<file path="src/rtl/dvp_frame_tx_if.sv">
// dvp_frame_tx_if: control handshake, frame-buffer read port and DVP bus.
// Ports: master = transmitter side (drives BUSY/DONE/RAM_RADDR/DVP_*), slave = environment side.
interface dvp_frame_tx_if #(
    parameter int ADDR_W = 17
);
    logic              START;
    logic              ABORT;
    logic              BUSY;
    logic              DONE;
    logic [ADDR_W-1:0] RAM_RADDR;
    logic [31:0]       RAM_RDATA;
    logic              DVP_PCLK;
    logic              DVP_VSYNC;
    logic              DVP_HREF;
    logic [7:0]        DVP_DATA;

    modport master (
        input  START, ABORT, RAM_RDATA,
        output BUSY, DONE, RAM_RADDR,
        output DVP_PCLK, DVP_VSYNC, DVP_HREF, DVP_DATA
    );

    modport slave (
        output START, ABORT, RAM_RDATA,
        input  BUSY, DONE, RAM_RADDR,
        input  DVP_PCLK, DVP_VSYNC, DVP_HREF, DVP_DATA
    );
endinterface

</file>
<file path="src/rtl/dvp_frame_tx.sv">
// dvp_frame_tx: reads RGB565 pixels from a frame buffer and serialises them as DVP bytes.
// Ports: HCLK, HRESET (async, active-high); bus = START/ABORT/BUSY/DONE, RAM read port, DVP outputs.
module dvp_frame_tx #(
    parameter int H_ACTIVE  = 320,
    parameter int V_ACTIVE  = 240,
    parameter int H_BLANK   = 16,
    parameter int VS_LINES  = 2,
    parameter int VBP_LINES = 2,
    parameter int VFP_LINES = 2,
    parameter int CLK_DIV   = 2,
    parameter int ADDR_W    = 17
) (
    input  logic           HCLK,
    input  logic           HRESET,
    dvp_frame_tx_if.master bus
);
    localparam int LINE_BYTES = 2 * H_ACTIVE + H_BLANK;
    localparam int ACT_BYTES  = 2 * H_ACTIVE;
    localparam int MAX_A      = (VS_LINES > VBP_LINES) ? VS_LINES : VBP_LINES;
    localparam int MAX_B      = (V_ACTIVE > VFP_LINES) ? V_ACTIVE : VFP_LINES;
    localparam int MAX_L      = (MAX_A > MAX_B) ? MAX_A : MAX_B;
    localparam int DIV_W      = $clog2(CLK_DIV);
    localparam int BYTE_W     = $clog2(LINE_BYTES);
    localparam int LINE_W     = (MAX_L > 1) ? $clog2(MAX_L) : 1;

    typedef enum logic [2:0] {
        S_IDLE,
        S_VS,
        S_VBP,
        S_ACT,
        S_VFP
    } state_t;

    state_t              state_q, state_d;
    logic [DIV_W-1:0]    div_q, div_d;
    logic [BYTE_W-1:0]   byte_q, byte_d;
    logic [LINE_W-1:0]   line_q, line_d;
    logic [LINE_W-1:0]   phase_last;
    logic                pclk_q, pclk_d;
    logic                vsync_q, vsync_d;
    logic                href_q, href_d;
    logic [7:0]          data_q, data_d;
    logic [7:0]          pix_lo_q, pix_lo_d;
    logic [ADDR_W-1:0]   raddr_q, raddr_d;
    logic                done_q, done_d;
    logic                abort_q, abort_d;
    logic                boundary;
    logic                abort_req;
    logic                last_byte;
    logic                last_line;
    logic                unused_rdata;

    assign unused_rdata = ^bus.RAM_RDATA[31:16];

    always_comb begin
        state_d    = state_q;
        byte_d     = byte_q;
        line_d     = line_q;
        vsync_d    = vsync_q;
        href_d     = href_q;
        data_d     = data_q;
        pix_lo_d   = pix_lo_q;
        raddr_d    = raddr_q;
        done_d     = 1'b0;
        phase_last = '0;
        boundary   = (div_q == DIV_W'(CLK_DIV - 1));
        div_d      = boundary ? '0 : div_q + 1'b1;
        pclk_d     = (div_d >= DIV_W'(CLK_DIV / 2));
        // A short ABORT between boundaries is held until the next one.
        abort_req  = (bus.ABORT | abort_q) & (state_q != S_IDLE);
        abort_d    = boundary ? 1'b0 : abort_req;

        unique case (state_q)
            S_VS:    phase_last = LINE_W'(VS_LINES - 1);
            S_VBP:   phase_last = LINE_W'(VBP_LINES - 1);
            S_ACT:   phase_last = LINE_W'(V_ACTIVE - 1);
            S_VFP:   phase_last = LINE_W'(VFP_LINES - 1);
            default: phase_last = '0;
        endcase
        last_byte = (byte_q == BYTE_W'(LINE_BYTES - 1));
        last_line = (line_q == phase_last);

        if (boundary) begin
            if (abort_req) begin
                state_d = S_IDLE;
                byte_d  = '0;
                line_d  = '0;
            end else if (state_q == S_IDLE) begin
                if (bus.START) begin
                    state_d = S_VS;
                    byte_d  = '0;
                    line_d  = '0;
                end
            end else begin
                byte_d = last_byte ? '0 : byte_q + 1'b1;
                if (last_byte) begin
                    line_d = last_line ? '0 : line_q + 1'b1;
                    if (last_line) begin
                        unique case (state_q)
                            S_VS:  state_d = S_VBP;
                            S_VBP: state_d = S_ACT;
                            S_ACT: state_d = S_VFP;
                            default: begin
                                state_d = S_IDLE;
                                done_d  = 1'b1;
                            end
                        endcase
                    end
                end
            end

            // Outputs describe the byte period that starts at this boundary.
            vsync_d = (state_d == S_IDLE) || (state_d == S_VS);
            href_d  = (state_d == S_ACT) && (byte_d < BYTE_W'(ACT_BYTES));
            data_d  = '0;
            if (href_d) begin
                if (!byte_d[0]) begin
                    // RAM_RADDR already points here; data arrived a cycle ago.
                    data_d   = bus.RAM_RDATA[15:8];
                    pix_lo_d = bus.RAM_RDATA[7:0];
                    raddr_d  = raddr_q + 1'b1;
                end else begin
                    data_d = pix_lo_q;
                end
            end
            if (state_d == S_IDLE) begin
                raddr_d = '0;
            end
        end
    end

    always_ff @(posedge HCLK or posedge HRESET) begin
        if (HRESET) begin
            state_q  <= S_IDLE;
            div_q    <= '0;
            byte_q   <= '0;
            line_q   <= '0;
            pclk_q   <= 1'b0;
            vsync_q  <= 1'b1;
            href_q   <= 1'b0;
            data_q   <= '0;
            pix_lo_q <= '0;
            raddr_q  <= '0;
            done_q   <= 1'b0;
            abort_q  <= 1'b0;
        end else begin
            state_q  <= state_d;
            div_q    <= div_d;
            byte_q   <= byte_d;
            line_q   <= line_d;
            pclk_q   <= pclk_d;
            vsync_q  <= vsync_d;
            href_q   <= href_d;
            data_q   <= data_d;
            pix_lo_q <= pix_lo_d;
            raddr_q  <= raddr_d;
            done_q   <= done_d;
            abort_q  <= abort_d;
        end
    end

    assign bus.BUSY      = (state_q != S_IDLE);
    assign bus.DONE      = done_q;
    assign bus.RAM_RADDR = raddr_q;
    assign bus.DVP_PCLK  = pclk_q;
    assign bus.DVP_VSYNC = vsync_q;
    assign bus.DVP_HREF  = href_q;
    assign bus.DVP_DATA  = data_q;
endmodule

</file>
<file path="src/flat_wrapper.sv">
// flat-port wrapper written by rule: the top's interface ports become plain ports
module dvp_frame_tx_flat 
#(
    parameter int H_ACTIVE  = 320,
    parameter int V_ACTIVE  = 240,
    parameter int H_BLANK   = 16,
    parameter int VS_LINES  = 2,
    parameter int VBP_LINES = 2,
    parameter int VFP_LINES = 2,
    parameter int CLK_DIV   = 2,
    parameter int ADDR_W    = 17
)
  (HCLK, HRESET, bus_START, bus_ABORT, bus_RAM_RDATA, bus_BUSY, bus_DONE, bus_RAM_RADDR, bus_DVP_PCLK, bus_DVP_VSYNC, bus_DVP_HREF, bus_DVP_DATA);
  dvp_frame_tx_if #(.ADDR_W(ADDR_W)) bus_i ();
  input  logic HCLK;
  input  logic HRESET;
  input wire logic [$bits(bus_i.START)-1:0] bus_START;
  input wire logic [$bits(bus_i.ABORT)-1:0] bus_ABORT;
  input wire logic [$bits(bus_i.RAM_RDATA)-1:0] bus_RAM_RDATA;
  output wire logic [$bits(bus_i.BUSY)-1:0] bus_BUSY;
  output wire logic [$bits(bus_i.DONE)-1:0] bus_DONE;
  output wire logic [$bits(bus_i.RAM_RADDR)-1:0] bus_RAM_RADDR;
  output wire logic [$bits(bus_i.DVP_PCLK)-1:0] bus_DVP_PCLK;
  output wire logic [$bits(bus_i.DVP_VSYNC)-1:0] bus_DVP_VSYNC;
  output wire logic [$bits(bus_i.DVP_HREF)-1:0] bus_DVP_HREF;
  output wire logic [$bits(bus_i.DVP_DATA)-1:0] bus_DVP_DATA;
  assign bus_i.START = bus_START;
  assign bus_i.ABORT = bus_ABORT;
  assign bus_i.RAM_RDATA = bus_RAM_RDATA;
  assign bus_BUSY = bus_i.BUSY;
  assign bus_DONE = bus_i.DONE;
  assign bus_RAM_RADDR = bus_i.RAM_RADDR;
  assign bus_DVP_PCLK = bus_i.DVP_PCLK;
  assign bus_DVP_VSYNC = bus_i.DVP_VSYNC;
  assign bus_DVP_HREF = bus_i.DVP_HREF;
  assign bus_DVP_DATA = bus_i.DVP_DATA;
  dvp_frame_tx #(.H_ACTIVE(H_ACTIVE), .V_ACTIVE(V_ACTIVE), .H_BLANK(H_BLANK), .VS_LINES(VS_LINES), .VBP_LINES(VBP_LINES), .VFP_LINES(VFP_LINES), .CLK_DIV(CLK_DIV), .ADDR_W(ADDR_W)) u_core (.HCLK(HCLK), .HRESET(HRESET), .bus(bus_i));
endmodule
</file>
<file path="config.mk">
export PLATFORM = ihp-sg13g2
export DESIGN_NAME = dvp_frame_tx_flat
export DESIGN_NICKNAME = d
export VERILOG_FILES = /design/src/rtl/dvp_frame_tx_if.sv /design/src/rtl/dvp_frame_tx.sv /design/src/flat_wrapper.sv
export SDC_FILE = /design/constraint.sdc
export NUM_CORES = 1
export LEC_CHECK = 0
export BUFFER_PORTS_ARGS = -buffer_cell sg13g2_buf_4
export CAP_MARGIN = 20
export CELL_PAD_IN_SITES_DETAIL_PLACEMENT = 0
export CELL_PAD_IN_SITES_GLOBAL_PLACEMENT = 1
export CORE_MARGIN = 17
export CORE_UTILIZATION = 35
export CTS_CLUSTER_DIAMETER = 60
export DETAILED_ROUTE_END_ITERATION = 12
export GPL_ROUTABILITY_DRIVEN = 0
export HOLD_SLACK_MARGIN = 0.15
export PLACE_DENSITY = 0.79
export SLEW_MARGIN = 5
export SYNTH_ARGS = -nofsm -noshare
export SYNTH_HDL_FRONTEND = slang
export SYNTH_SLANG_ARGS = --single-unit
export TNS_END_PERCENT = 10
</file>
<file path="constraint.sdc">
create_clock -name HCLK -period 1.93 [get_ports HCLK]
set_clock_uncertainty 0.2 [all_clocks]
set_input_delay 0.0965 -clock HCLK [delete_from_list [all_inputs] [get_ports HCLK]]
set_output_delay 0.0965 -clock HCLK [all_outputs]
set_load 0.02 [all_outputs]
</file>
==> impl_metrics.json, run 1 <==
{
  "outcome": "finished, violations left",
  "failed_checks": "fanout limit",
  "ys_ff_latch": 59,
  "row_count": 33,
  "final_area_sq_um": 8370,
  "tightestPinTransition_ns": 0.317,
  "cts-root-buf": "buf_4",
  "drv_fanout": 1,
  "grt_max_degree": 17,
  "fin_ws_ns": 0.000356,
  "synth_area_leaders": "dfrbpq_1 49%, o21ai_1 6.4%, mux2_1 5.2%, nor2_1 3.6%, inv_1 3.4%",
  "p_per_area_nw_per_um2": 478,
  "antenna_cells": 0,
  "synth_area_sq_um": 5910,
  "remaining_drc_errors": 0,
  "cap_violations": 0,
  "final-setup-viol-count": 0,
  "hold_viol": 0,
  "fin_crit_ns": 1.93,
  "grt_pass1_vias": 3288,
  "cts_htree_levels": 4,
  "viasPerCell": 5.78,
  "slew_headroom_pct": 87.3,
  "finish.net_count": 588,
  "p_leak_nw": 552,
  "vdd.ir_drop.worst_v": 0.00643,
  "syn_nets": 406,
  "yosysMostFrequentCell": "dfrbpq_1",
  "dp_slack_ns": -0.0279,
  "holdWs_ns": 0.151,
  "cts.sinks": 59,
  "grt_remaining_overflow": 0,
  "placed_cell_area_sq_um": 6960,
  "fp.coreArea_sq_um": 16200,
  "crit_required_ns": 1.94,
  "power_mw": 4.00,
  "cts_buffers": 17,
  "timing.fmax_ghz": 0.518,
  "ant_nets": 0,
  "synth_cell_types": 32,
  "endpoint_kind": "flip-flop",
  "design.die.area_sq_um": 26900,
  "startpoint_type": "flip-flop",
  "clock_latency_ns": 0.33,
  "tns_ns": 0,
  "min_path_type": "flip-flop to flip-flop",
  "drv_slew": 0,
  "period_share_pct": 100,
  "synth_common_cells": "59 x dfrbpq_1, 42 x o21ai_1, 37 x inv_1",
  "start_util_pct": 36.6,
  "area_growth_pct": 41.6,
  "cp_max_fo": 5,
  "syn-mean-instance-area_sq_um": 16.0,
  "synthCells": 370,
  "nFillCells": 907,
  "cts_tree": "built",
  "final_layout_size_suffix_gt1_share_pct": 16.0,
  "firstDrtPassIters": 4,
  "dieWidth_microns": 164,
  "track_usage_pct": 6.67,
  "pin_count": 66,
  "vias": 3208,
  "place_hpwl_microns": 8680,
  "synth.largest_area_cell": "dfrbpq_1",
  "finalWirelength_microns": 12700,
  "yosysWarnings": 1,
  "wl_per_cell_microns": 22.8,
  "tap-cell-count": 0,
  "rsz0062_at_grt": "yes",
  "drt-initial-drc-count": 199,
  "crit_arrival_ns": 1.94,
  "cts_max_path_buffers": 2,
  "die_y_microns": 164,
  "grt_first_pass_wirelength_microns": 20600,
  "antenna_found_initial": 0,
  "synth-seq-area-share_pct": 48.9,
  "clk_pin_slew_ns": 0.03,
  "port_buffers": 49,
  "ys.flop_type": "dfrbpq_1",
  "yosysTopAreaCellShare_pct": 48.9,
  "worstSetupPathType": "flip-flop to flip-flop"
}
metal layers:
| metal | global-route usage (%) | share of wire, % | up-vias | wire (microns) |
|---|---|---|---|---|
| Metal2 | 17.2 | 56 | 1435 | 7030 |
| Metal4 | 0 | 3.2 | 0 | 403 |
| Metal5 | 0 | 0 | - | 0 |
| Metal3 | 10.3 | 41 | 66 | 5230 |
| Metal1 | - | - | 1707 | - |
sequential cells by signal, summed over array words and instances (netlist names):
register and count:
u_core.state_q 3, u_core.bus.RAM_RADDR 17, u_core.pix_lo_q 8, u_core.byte_q 10, u_core.boundary 1, u_core.abort_q 1
u_core.bus.DVP_DATA 8, u_core.bus.DVP_HREF 1, u_core.line_q 8, u_core.bus.DVP_VSYNC 1, u_core.bus.DONE 1
final timing paths:
path,startpoint,end,slack [ns],cells past startpoint
setup reg to reg,u_core.byte_q[6],u_core.bus.RAM_RADDR[10],0.0004,11
max in group asynchronous,HRESET,u_core.bus.RAM_RADDR[7],0.71,5
hold reg to reg,u_core.bus.DVP_DATA[5],u_core.bus.DVP_DATA[5],0.15,2
setup / recovery,u_core.byte_q[6],u_core.bus.RAM_RADDR[10],0.0004,11
hold / removal,u_core.bus.DVP_DATA[5],u_core.bus.DVP_DATA[5],0.15,2
min in group asynchronous,HRESET,u_core.bus.RAM_RADDR[16],0.27,3
critical path, cell delays in order, from the launching register on:
cell and delay (ns):
dfrbpq_2 0.20, buf_1 0.09, nand4_1 0.14, or3_1 0.19, and2_1 0.10, a221oi_1 0.18
a21oi_2 0.11, nor4_2 0.20, buf_2 0.16, buf_1 0.09, a21o_1 0.10, nand3_1 0.07
where the power goes:
part	switching [mW]	internal [mW]
Sequential	0.0784	1.90
Combinational	0.514	0.530
Clock	0.352	0.631
Total	0.945	3.06
what timing repair did:
| action | CTS | global route |
|---|---|---|
| endpoints found under the hold margin | 58 | 1 |
| pin swaps | 5 | 14 |
| setup buffers | 6 | 7 |
| hold buffers | 49 | 1 |
| resized for setup | 4 | 11 |
| endpoints found under the setup margin | 8 | 38 |
final cells by class:
class	count	area, sq um	share of cell area, %
Timing Repair Buffer	178	2150	25.7
Clock buffer	17	392	4.68
Inverter	37	201	2.41
Clock inverter	5	27.2	0.325
Sequential cell	59	2900	34.6
Multi-Input combinational cell	259	2710	32.3
placed cells by master, fill, tap and decap left out:
cell	netlist	routed
xnor2_1	3	3
dfrbpq_2	0	3
nor3_1	7	6
or3_1	6	6
nor2_2	0	1
or2_1	4	4
dfrbpq_1	59	56
nor3_2	1	2
nor4_1	8	6
and4_1	3	3
nand4_1	14	14
nand3b_1	4	4
nand2_2	1	2
nor2_1	29	28
a21o_1	9	9
nand2_1	26	25
nand2b_1	11	11
o21ai_1	42	42
nand3_1	15	15
nor2b_1	4	4
nor4_2	2	4
and2_1	12	12
buf_8	2	18
xor2_1	6	6
nand2b_2	1	1
a221oi_1	2	2
buf_1	11	71
buf_2	1	5
a22oi_1	16	16
a21oi_1	14	14
inv_1	37	42
mux2_1	17	17
a21oi_2	2	2
buf_4	1	51
dlygate4sd3_1	0	50
per-stage QoR:
step / utilization, % / cells
final: 51.8 / 555
after CTS: 51.0 / 547
after global routing: 51.8 / 555
after detailed placement: 43.1 / 470
after floorplan: - / 370
after global placement: 43.1 / 470
cells by family (layout without fill, tap and decap cells):
| logic type | count (synthesis) | after routing | synth area share (%) |
|---|---|---|---|
| XOR/XNOR | 9 | 9 | 2.21 |
| buffers and inverters | 52 | 237 | 5.96 |
| AO/OA/AOI/OAI | 85 | 85 | 14.4 |
| AND/OR/NAND/NOR | 148 | 148 | 23.3 |
| flip-flops | 59 | 59 | 48.9 |
| multiplexers | 17 | 17 | 5.22 |
No activity file was read; power rests on OpenSTA's default activity.
==> run 2, diff against run 1 <==
--- a/config.mk
+++ b/config.mk
@@ -7,15 +7,16 @@
 export LEC_CHECK = 0
 export BUFFER_PORTS_ARGS = -buffer_cell sg13g2_buf_4
 export CAP_MARGIN = 20
-export CELL_PAD_IN_SITES_DETAIL_PLACEMENT = 0
-export CELL_PAD_IN_SITES_GLOBAL_PLACEMENT = 1
+export CELL_PAD_IN_SITES_DETAIL_PLACEMENT = 1
+export CELL_PAD_IN_SITES_GLOBAL_PLACEMENT = 2
 export CORE_MARGIN = 17
-export CORE_UTILIZATION = 35
+export CORE_UTILIZATION = 33
 export CTS_CLUSTER_DIAMETER = 60
 export DETAILED_ROUTE_END_ITERATION = 12
 export GPL_ROUTABILITY_DRIVEN = 0
 export HOLD_SLACK_MARGIN = 0.15
-export PLACE_DENSITY = 0.79
+export MAX_ROUTING_LAYER = Metal4
+export PLACE_DENSITY = 0.88
 export SLEW_MARGIN = 5
 export SYNTH_ARGS = -nofsm -noshare
 export SYNTH_HDL_FRONTEND = slang
==> impl_metrics.json, run 2 (synthesis gave the netlist of run 1 again) <==
{
  "final_layout_size_suffix_gt1_share_pct": 18.4,
  "fin_ws_ns": -0.108,
  "cts_buffers": 17,
  "metal3_wirelength_microns": 6200,
  "cp_slowest_cell": "nand4_1",
  "slowest_delay_ns": 0.20,
  "p_leak_nw": 542,
  "firstDrtPassIters": 4,
  "drv_fanout": 1,
  "nFillCells": 1179,
  "port_buffers": 49,
  "crit_arrival_ns": 2.04,
  "area_growth_pct": 43.9,
  "remaining_drc_errors": 0,
  "grt_remaining_overflow": 0,
  "final_cell_mix": "75 x buf_1, 57 x dfrbpq_1, 52 x buf_4, 44 x dlygate4sd3_1",
  "drt-initial-drc-count": 188,
  "cts-root-buf": "buf_4",
  "r2r-end": "u_core.byte_q[4]",
  "tns_ns": -0.911,
  "crit_top_cell": "buf_1",
  "reg2reg_from": "u_core.byte_q[2]",
  "grt_pass1_vias": 3516,
  "tightestPinTransition_ns": 0.302,
  "hold_viol": 0,
  "min-delay-start": "u_core.bus.DVP_DATA[4]",
  "crit_required_ns": 1.93,
  "ant_nets": 0,
  "multi_input_area_sq_um": 2720,
  "timing.fmax_ghz": 0.491,
  "min_path_cells": 2,
  "regArea_sq_um": 2890,
  "hold-path-endpoint": "u_core.bus.DVP_DATA[4]",
  "clock_latency_ns": 0.33,
  "final_common_cell": "buf_1",
  "finalWirelength_microns": 16400,
  "design.die.area_sq_um": 28200,
  "antenna_cells": 0,
  "crit_chain": "nand4_1 -> buf_1 -> buf_1 -> buf_1 -> buf_1 -> buf_1 -> buf_1 -> buf_1 -> buf_1 -> buf_1 -> buf_1 -> buf_1 -> buf_1 -> buf_1 -> buf_2 -> nor4_2 -> a21oi_1 -> o21ai_1",
  "final-setup-viol-count": 25,
  "grt_max_degree": 17,
  "outcome": "finished, violations left",
  "failed_checks": "fanout limit, setup timing",
  "finish.net_count": 598,
  "cts_max_path_buffers": 2,
  "endpoint_kind": "flip-flop",
  "use_metal2_pct": 20.7,
  "tap-cell-count": 0,
  "viasPerCell": 6.16,
  "startpoint_type": "flip-flop",
  "cts.sinks": 59,
  "grt_first_pass_wirelength_microns": 24600,
  "gr-max-usage-layer": "Metal2",
  "die_y_microns": 168,
  "worstSetupPathType": "flip-flop to flip-flop",
  "cp_max_fo": 3,
  "cts_htree_levels": 4,
  "place_hpwl_microns": 10600,
  "min_path_type": "flip-flop to flip-flop",
  "vias": 3483,
  "rrSetupSlack_ns": -0.11,
  "metal3_usage_pct": 10.8,
  "dpl.cell_count": 476,
  "rsz0062_at_grt": "yes",
  "dp_slack_ns": -0.0342,
  "slew_headroom_pct": 88.0,
  "cts_tree": "built",
  "cap_violations": 0,
  "metal4RoutedLength_microns": 486,
  "dieWidth_microns": 168,
  "wl_metal2_microns": 9700,
  "drv_slew": 0,
  "antenna_found_initial": 0,
  "start_util_pct": 34.5,
  "period_share_pct": 106,
  "track_usage_pct": 10.6,
  "clk_pin_slew_ns": 0.03,
  "holdWs_ns": 0.142,
  "use_metal4_pct": 0.274,
  "pin_count": 66,
  "fin_cells": 565,
  "largest_register_ffs": 17,
  "fp.coreArea_sq_um": 17100,
  "reg2reg_depth": 18,
  "wl_per_cell_microns": 29.0,
  "p_per_area_nw_per_um2": 488,
  "fin_crit_ns": 2.04,
  "vdd.ir_drop.worst_v": 0.00920,
  "row_count": 34
}
run 2: metrics by stage:
stage / power (mW) / area (sq um) / utilization (%)
3_3_place_gp: 2.88 / 7080 / 41.3
6_report: 4.15 / 8510 / 49.6
4_1_cts: 4.10 / 8280 / 48.3
2_1_floorplan: 2.57 / 5910 / -
5_1_grt: 4.34 / 8510 / 49.6
3_5_place_dp: 2.93 / 7080 / 41.3
run 2: area by class of cell:
class                           instances  area share, %
Multi-Input combinational cell        259           31.9
Sequential cell                        59           34.0
Clock inverter                          5          0.320
Clock buffer                           17           4.61
Inverter                               37           2.37
Timing Repair Buffer                  188           26.7
run 2: worst max-delay path, delay by kind of cell, from the launching register on:
family                 cells  cell delay, ns
buffers and inverters     14            0.99
AND/OR/NAND/NOR            2            0.36
flip-flops                 1            0.19
AO/OA/AOI/OAI              2            0.17
run 2: how the worst max path moves through the flow:
stage                                 from                      end  slack, ns  cells past startpoint
final                     u_core.byte_q[2]         u_core.byte_q[4]      -0.11                     18
after global routing      u_core.byte_q[2]         u_core.byte_q[4]      -0.23                     18
after CTS                 u_core.byte_q[3]  u_core.bus.RAM_RADDR[1]      -0.01                     12
after detailed placement  u_core.byte_q[3]  u_core.bus.RAM_RADDR[1]      -0.03                     11
after global placement    u_core.byte_q[3]  u_core.bus.RAM_RADDR[5]       0.01                     11
after floorplan           u_core.byte_q[0]       u_core.pix_lo_q[0]      -0.03                      9
run 2: layer usage:
| layer | vias to the layer above | share of wire, % |
|---|---|---|
| Metal1 | 1727 | - |
| Metal2 | 1672 | 59 |
| Metal3 | 84 | 38 |
| Metal4 | 0 | 3.0 |
| Metal5 | - | 0 |
run 2: where the power goes:
group / total [mW] / switching (mW) / internal, mW
sequential: 1.96 / 0.0666 / 1.89
combinational: 1.17 / 0.593 / 0.580
clock: 1.01 / 0.383 / 0.631
total: 4.15 / 1.04 / 3.11
run 2: repair_timing:
action,in CTS,in global routing
setup buffers,4,19
pin swaps,6,16
cloned,0,0
hold buffers,44,0
setup endpoints to repair,19,37
endpoints found under the hold margin,45,0
resized for setup,6,16
==> run 3, diff against run 2 <==
--- a/config.mk
+++ b/config.mk
@@ -9,7 +9,6 @@
 export CAP_MARGIN = 20
 export CELL_PAD_IN_SITES_DETAIL_PLACEMENT = 1
 export CELL_PAD_IN_SITES_GLOBAL_PLACEMENT = 2
-export CORE_MARGIN = 17
 export CORE_UTILIZATION = 33
 export CTS_CLUSTER_DIAMETER = 60
 export DETAILED_ROUTE_END_ITERATION = 12
==> impl_metrics.json, run 3 (synthesis gave the netlist of run 1 again) <==
{
  "dieWidth_microns": 169,
  "largest_register_ffs": 17,
  "period_share_pct": 103,
  "p_per_area_nw_per_um2": 493,
  "drv_slew": 0,
  "power_mw": 4.12,
  "grt_max_degree": 17,
  "wl_per_cell_microns": 29.2,
  "ant_nets": 0,
  "start_util_pct": 33.5,
  "hold_viol": 0,
  "seqPwrFrac_pct": 47.9,
  "rsz0062_at_grt": "yes",
  "final_layout_size_suffix_gt1_share_pct": 18.3,
  "vdd.ir_drop.worst_v": 0.0140,
  "place_hpwl_microns": 10200,
  "final_area_sq_um": 8360,
  "grt_first_pass_wirelength_microns": 24400,
  "endpoint_kind": "flip-flop",
  "drv_fanout": 1,
  "cp_max_fo": 8,
  "area_growth_pct": 41.4,
  "crit_arrival_ns": 2.00,
  "port_buffers": 49,
  "clock_latency_ns": 0.33,
  "startpoint_type": "flip-flop",
  "fp.coreArea_sq_um": 17700,
  "design.die.area_sq_um": 28500,
  "crit_top_cell": "nor4_2",
  "grt_remaining_overflow": 0,
  "dp_slack_ns": -0.0598,
  "finalWirelength_microns": 16100,
  "crit_chain": "nand2b_1 -> nor4_2 -> buf_2 -> nor2_2 -> a221oi_1 -> a21oi_2 -> nor4_2 -> buf_4 -> nand4_1 -> a22oi_1",
  "row_count": 35,
  "final_cell_mix": "62 x buf_1, 55 x dfrbpq_1, 52 x buf_4, 45 x dlygate4sd3_1",
  "cts_max_path_buffers": 2,
  "fin_ws_ns": -0.0612,
  "finish.net_count": 585,
  "cts-root-buf": "buf_4",
  "slew_headroom_pct": 86.4,
  "p_clk_share_pct": 24.7,
  "pin_count": 66,
  "firstDrtPassIters": 4,
  "die_y_microns": 169,
  "fin_crit_ns": 1.99,
  "grt_pass1_vias": 3430,
  "cap_violations": 0,
  "tap-cell-count": 0,
  "antenna_cells": 0,
  "placed_cell_area_sq_um": 6940,
  "crit_required_ns": 1.94,
  "cts_buffers": 17,
  "worstSetupPathType": "flip-flop to flip-flop",
  "drt-initial-drc-count": 187,
  "power.switching_mw": 1.04,
  "timing.fmax_ghz": 0.502,
  "pwr-share-comb_pct": 27.3,
  "holdWs_ns": 0.152,
  "track_usage_pct": 10.6,
  "p_leak_nw": 581,
  "vias": 3380,
  "failed_checks": "fanout limit, setup timing",
  "outcome": "finished, violations left",
  "cp_slowest_cell": "nor4_2",
  "cts_tree": "built",
  "clk_pin_slew_ns": 0.03,
  "final_common_cell": "buf_1",
  "cts.sinks": 59,
  "final-setup-viol-count": 18,
  "remaining_drc_errors": 0,
  "antenna_found_initial": 0,
  "viasPerCell": 6.12,
  "cts_htree_levels": 4,
  "swShare_pct": 25.4,
  "slowest_delay_ns": 0.22,
  "power.internal_mw": 3.07,
  "tightestPinTransition_ns": 0.342,
  "min_path_type": "flip-flop to flip-flop"
}
run 3: cell count changes in the layout (fill, tap and decap cells not counted), sizes merged:
cell	change
buf	-16
dlygate4sd2	+2
dlygate4sd3	+1
run 3: routing by layer:
layer	share of wire, %	global-route usage [%]	wire, microns	vias to the layer above
Metal1	-	-	-	1702
Metal2	59	21.3	9470	1613
Metal3	37	10.2	5980	65
Metal4	4.2	0.304	674	0
Metal5	0	-	0	-
run 3: path summary, 6_finish.rpt:
path                                         start                       end  slack (ns)  depth (start not counted)
max in group asynchronous                   HRESET  u_core.bus.RAM_RADDR[14]        0.61                          5
worst max-delay path              u_core.byte_q[5]  u_core.bus.RAM_RADDR[13]       -0.06                         10
worst max register to register    u_core.byte_q[5]  u_core.bus.RAM_RADDR[13]       -0.06                         10
worst min register to register  u_core.pix_lo_q[2]        u_core.pix_lo_q[2]        0.15                          1
min in group asynchronous                   HRESET         u_core.state_q[2]        0.31                          3
worst min-delay path            u_core.pix_lo_q[2]        u_core.pix_lo_q[2]        0.15                          1
run 3: final cells by class:
type	instances	area [sq um]
clock inverter	5	27.2
timing repair buffer	175	2120
inverter	37	201
sequential	59	2900
fill	1230	9300
clock buffer	17	392
multi-input combinational	259	2720
run 3: power groups by stage:
stage	Clock [mW]	Combinational (mW)	Sequential (mW)
4_1_cts	1.02	1.07	1.96
5_1_grt	1.10	1.23	1.98
6_report	1.02	1.12	1.97
2_1_floorplan	0	0.582	1.99
3_3_place_gp	0	0.863	1.97
3_5_place_dp	0	0.889	1.98
run 3: metrics by stage:
step / setup TNS, ns / std cells / util [%]
after floorplan: -0.255 / 370 / -
after global placement: 0 / 466 / 39.3
after detailed placement: -0.492 / 466 / 39.3
after CTS: -0.0188 / 538 / 46.2
after global routing: -3.77 / 552 / 47.3
final: -0.447 / 552 / 47.3
run 3: timing repair:
action | in CTS | in global routing
hold buffers | 46 | 1
resized for setup | 3 | 21
hold endpoints to repair | 53 | 1
pin swaps | 3 | 14
endpoints found under the setup margin | 18 | 42
cloned | 0 | 0
setup buffers | 4 | 13
run 3: worst max-delay path: cells and delay by family (launching register included):
family | cells | cell delay [ns]
flops | 1 | 0.20
simple gates | 5 | 0.73
compound gates | 3 | 0.39
buf+inv | 2 | 0.35
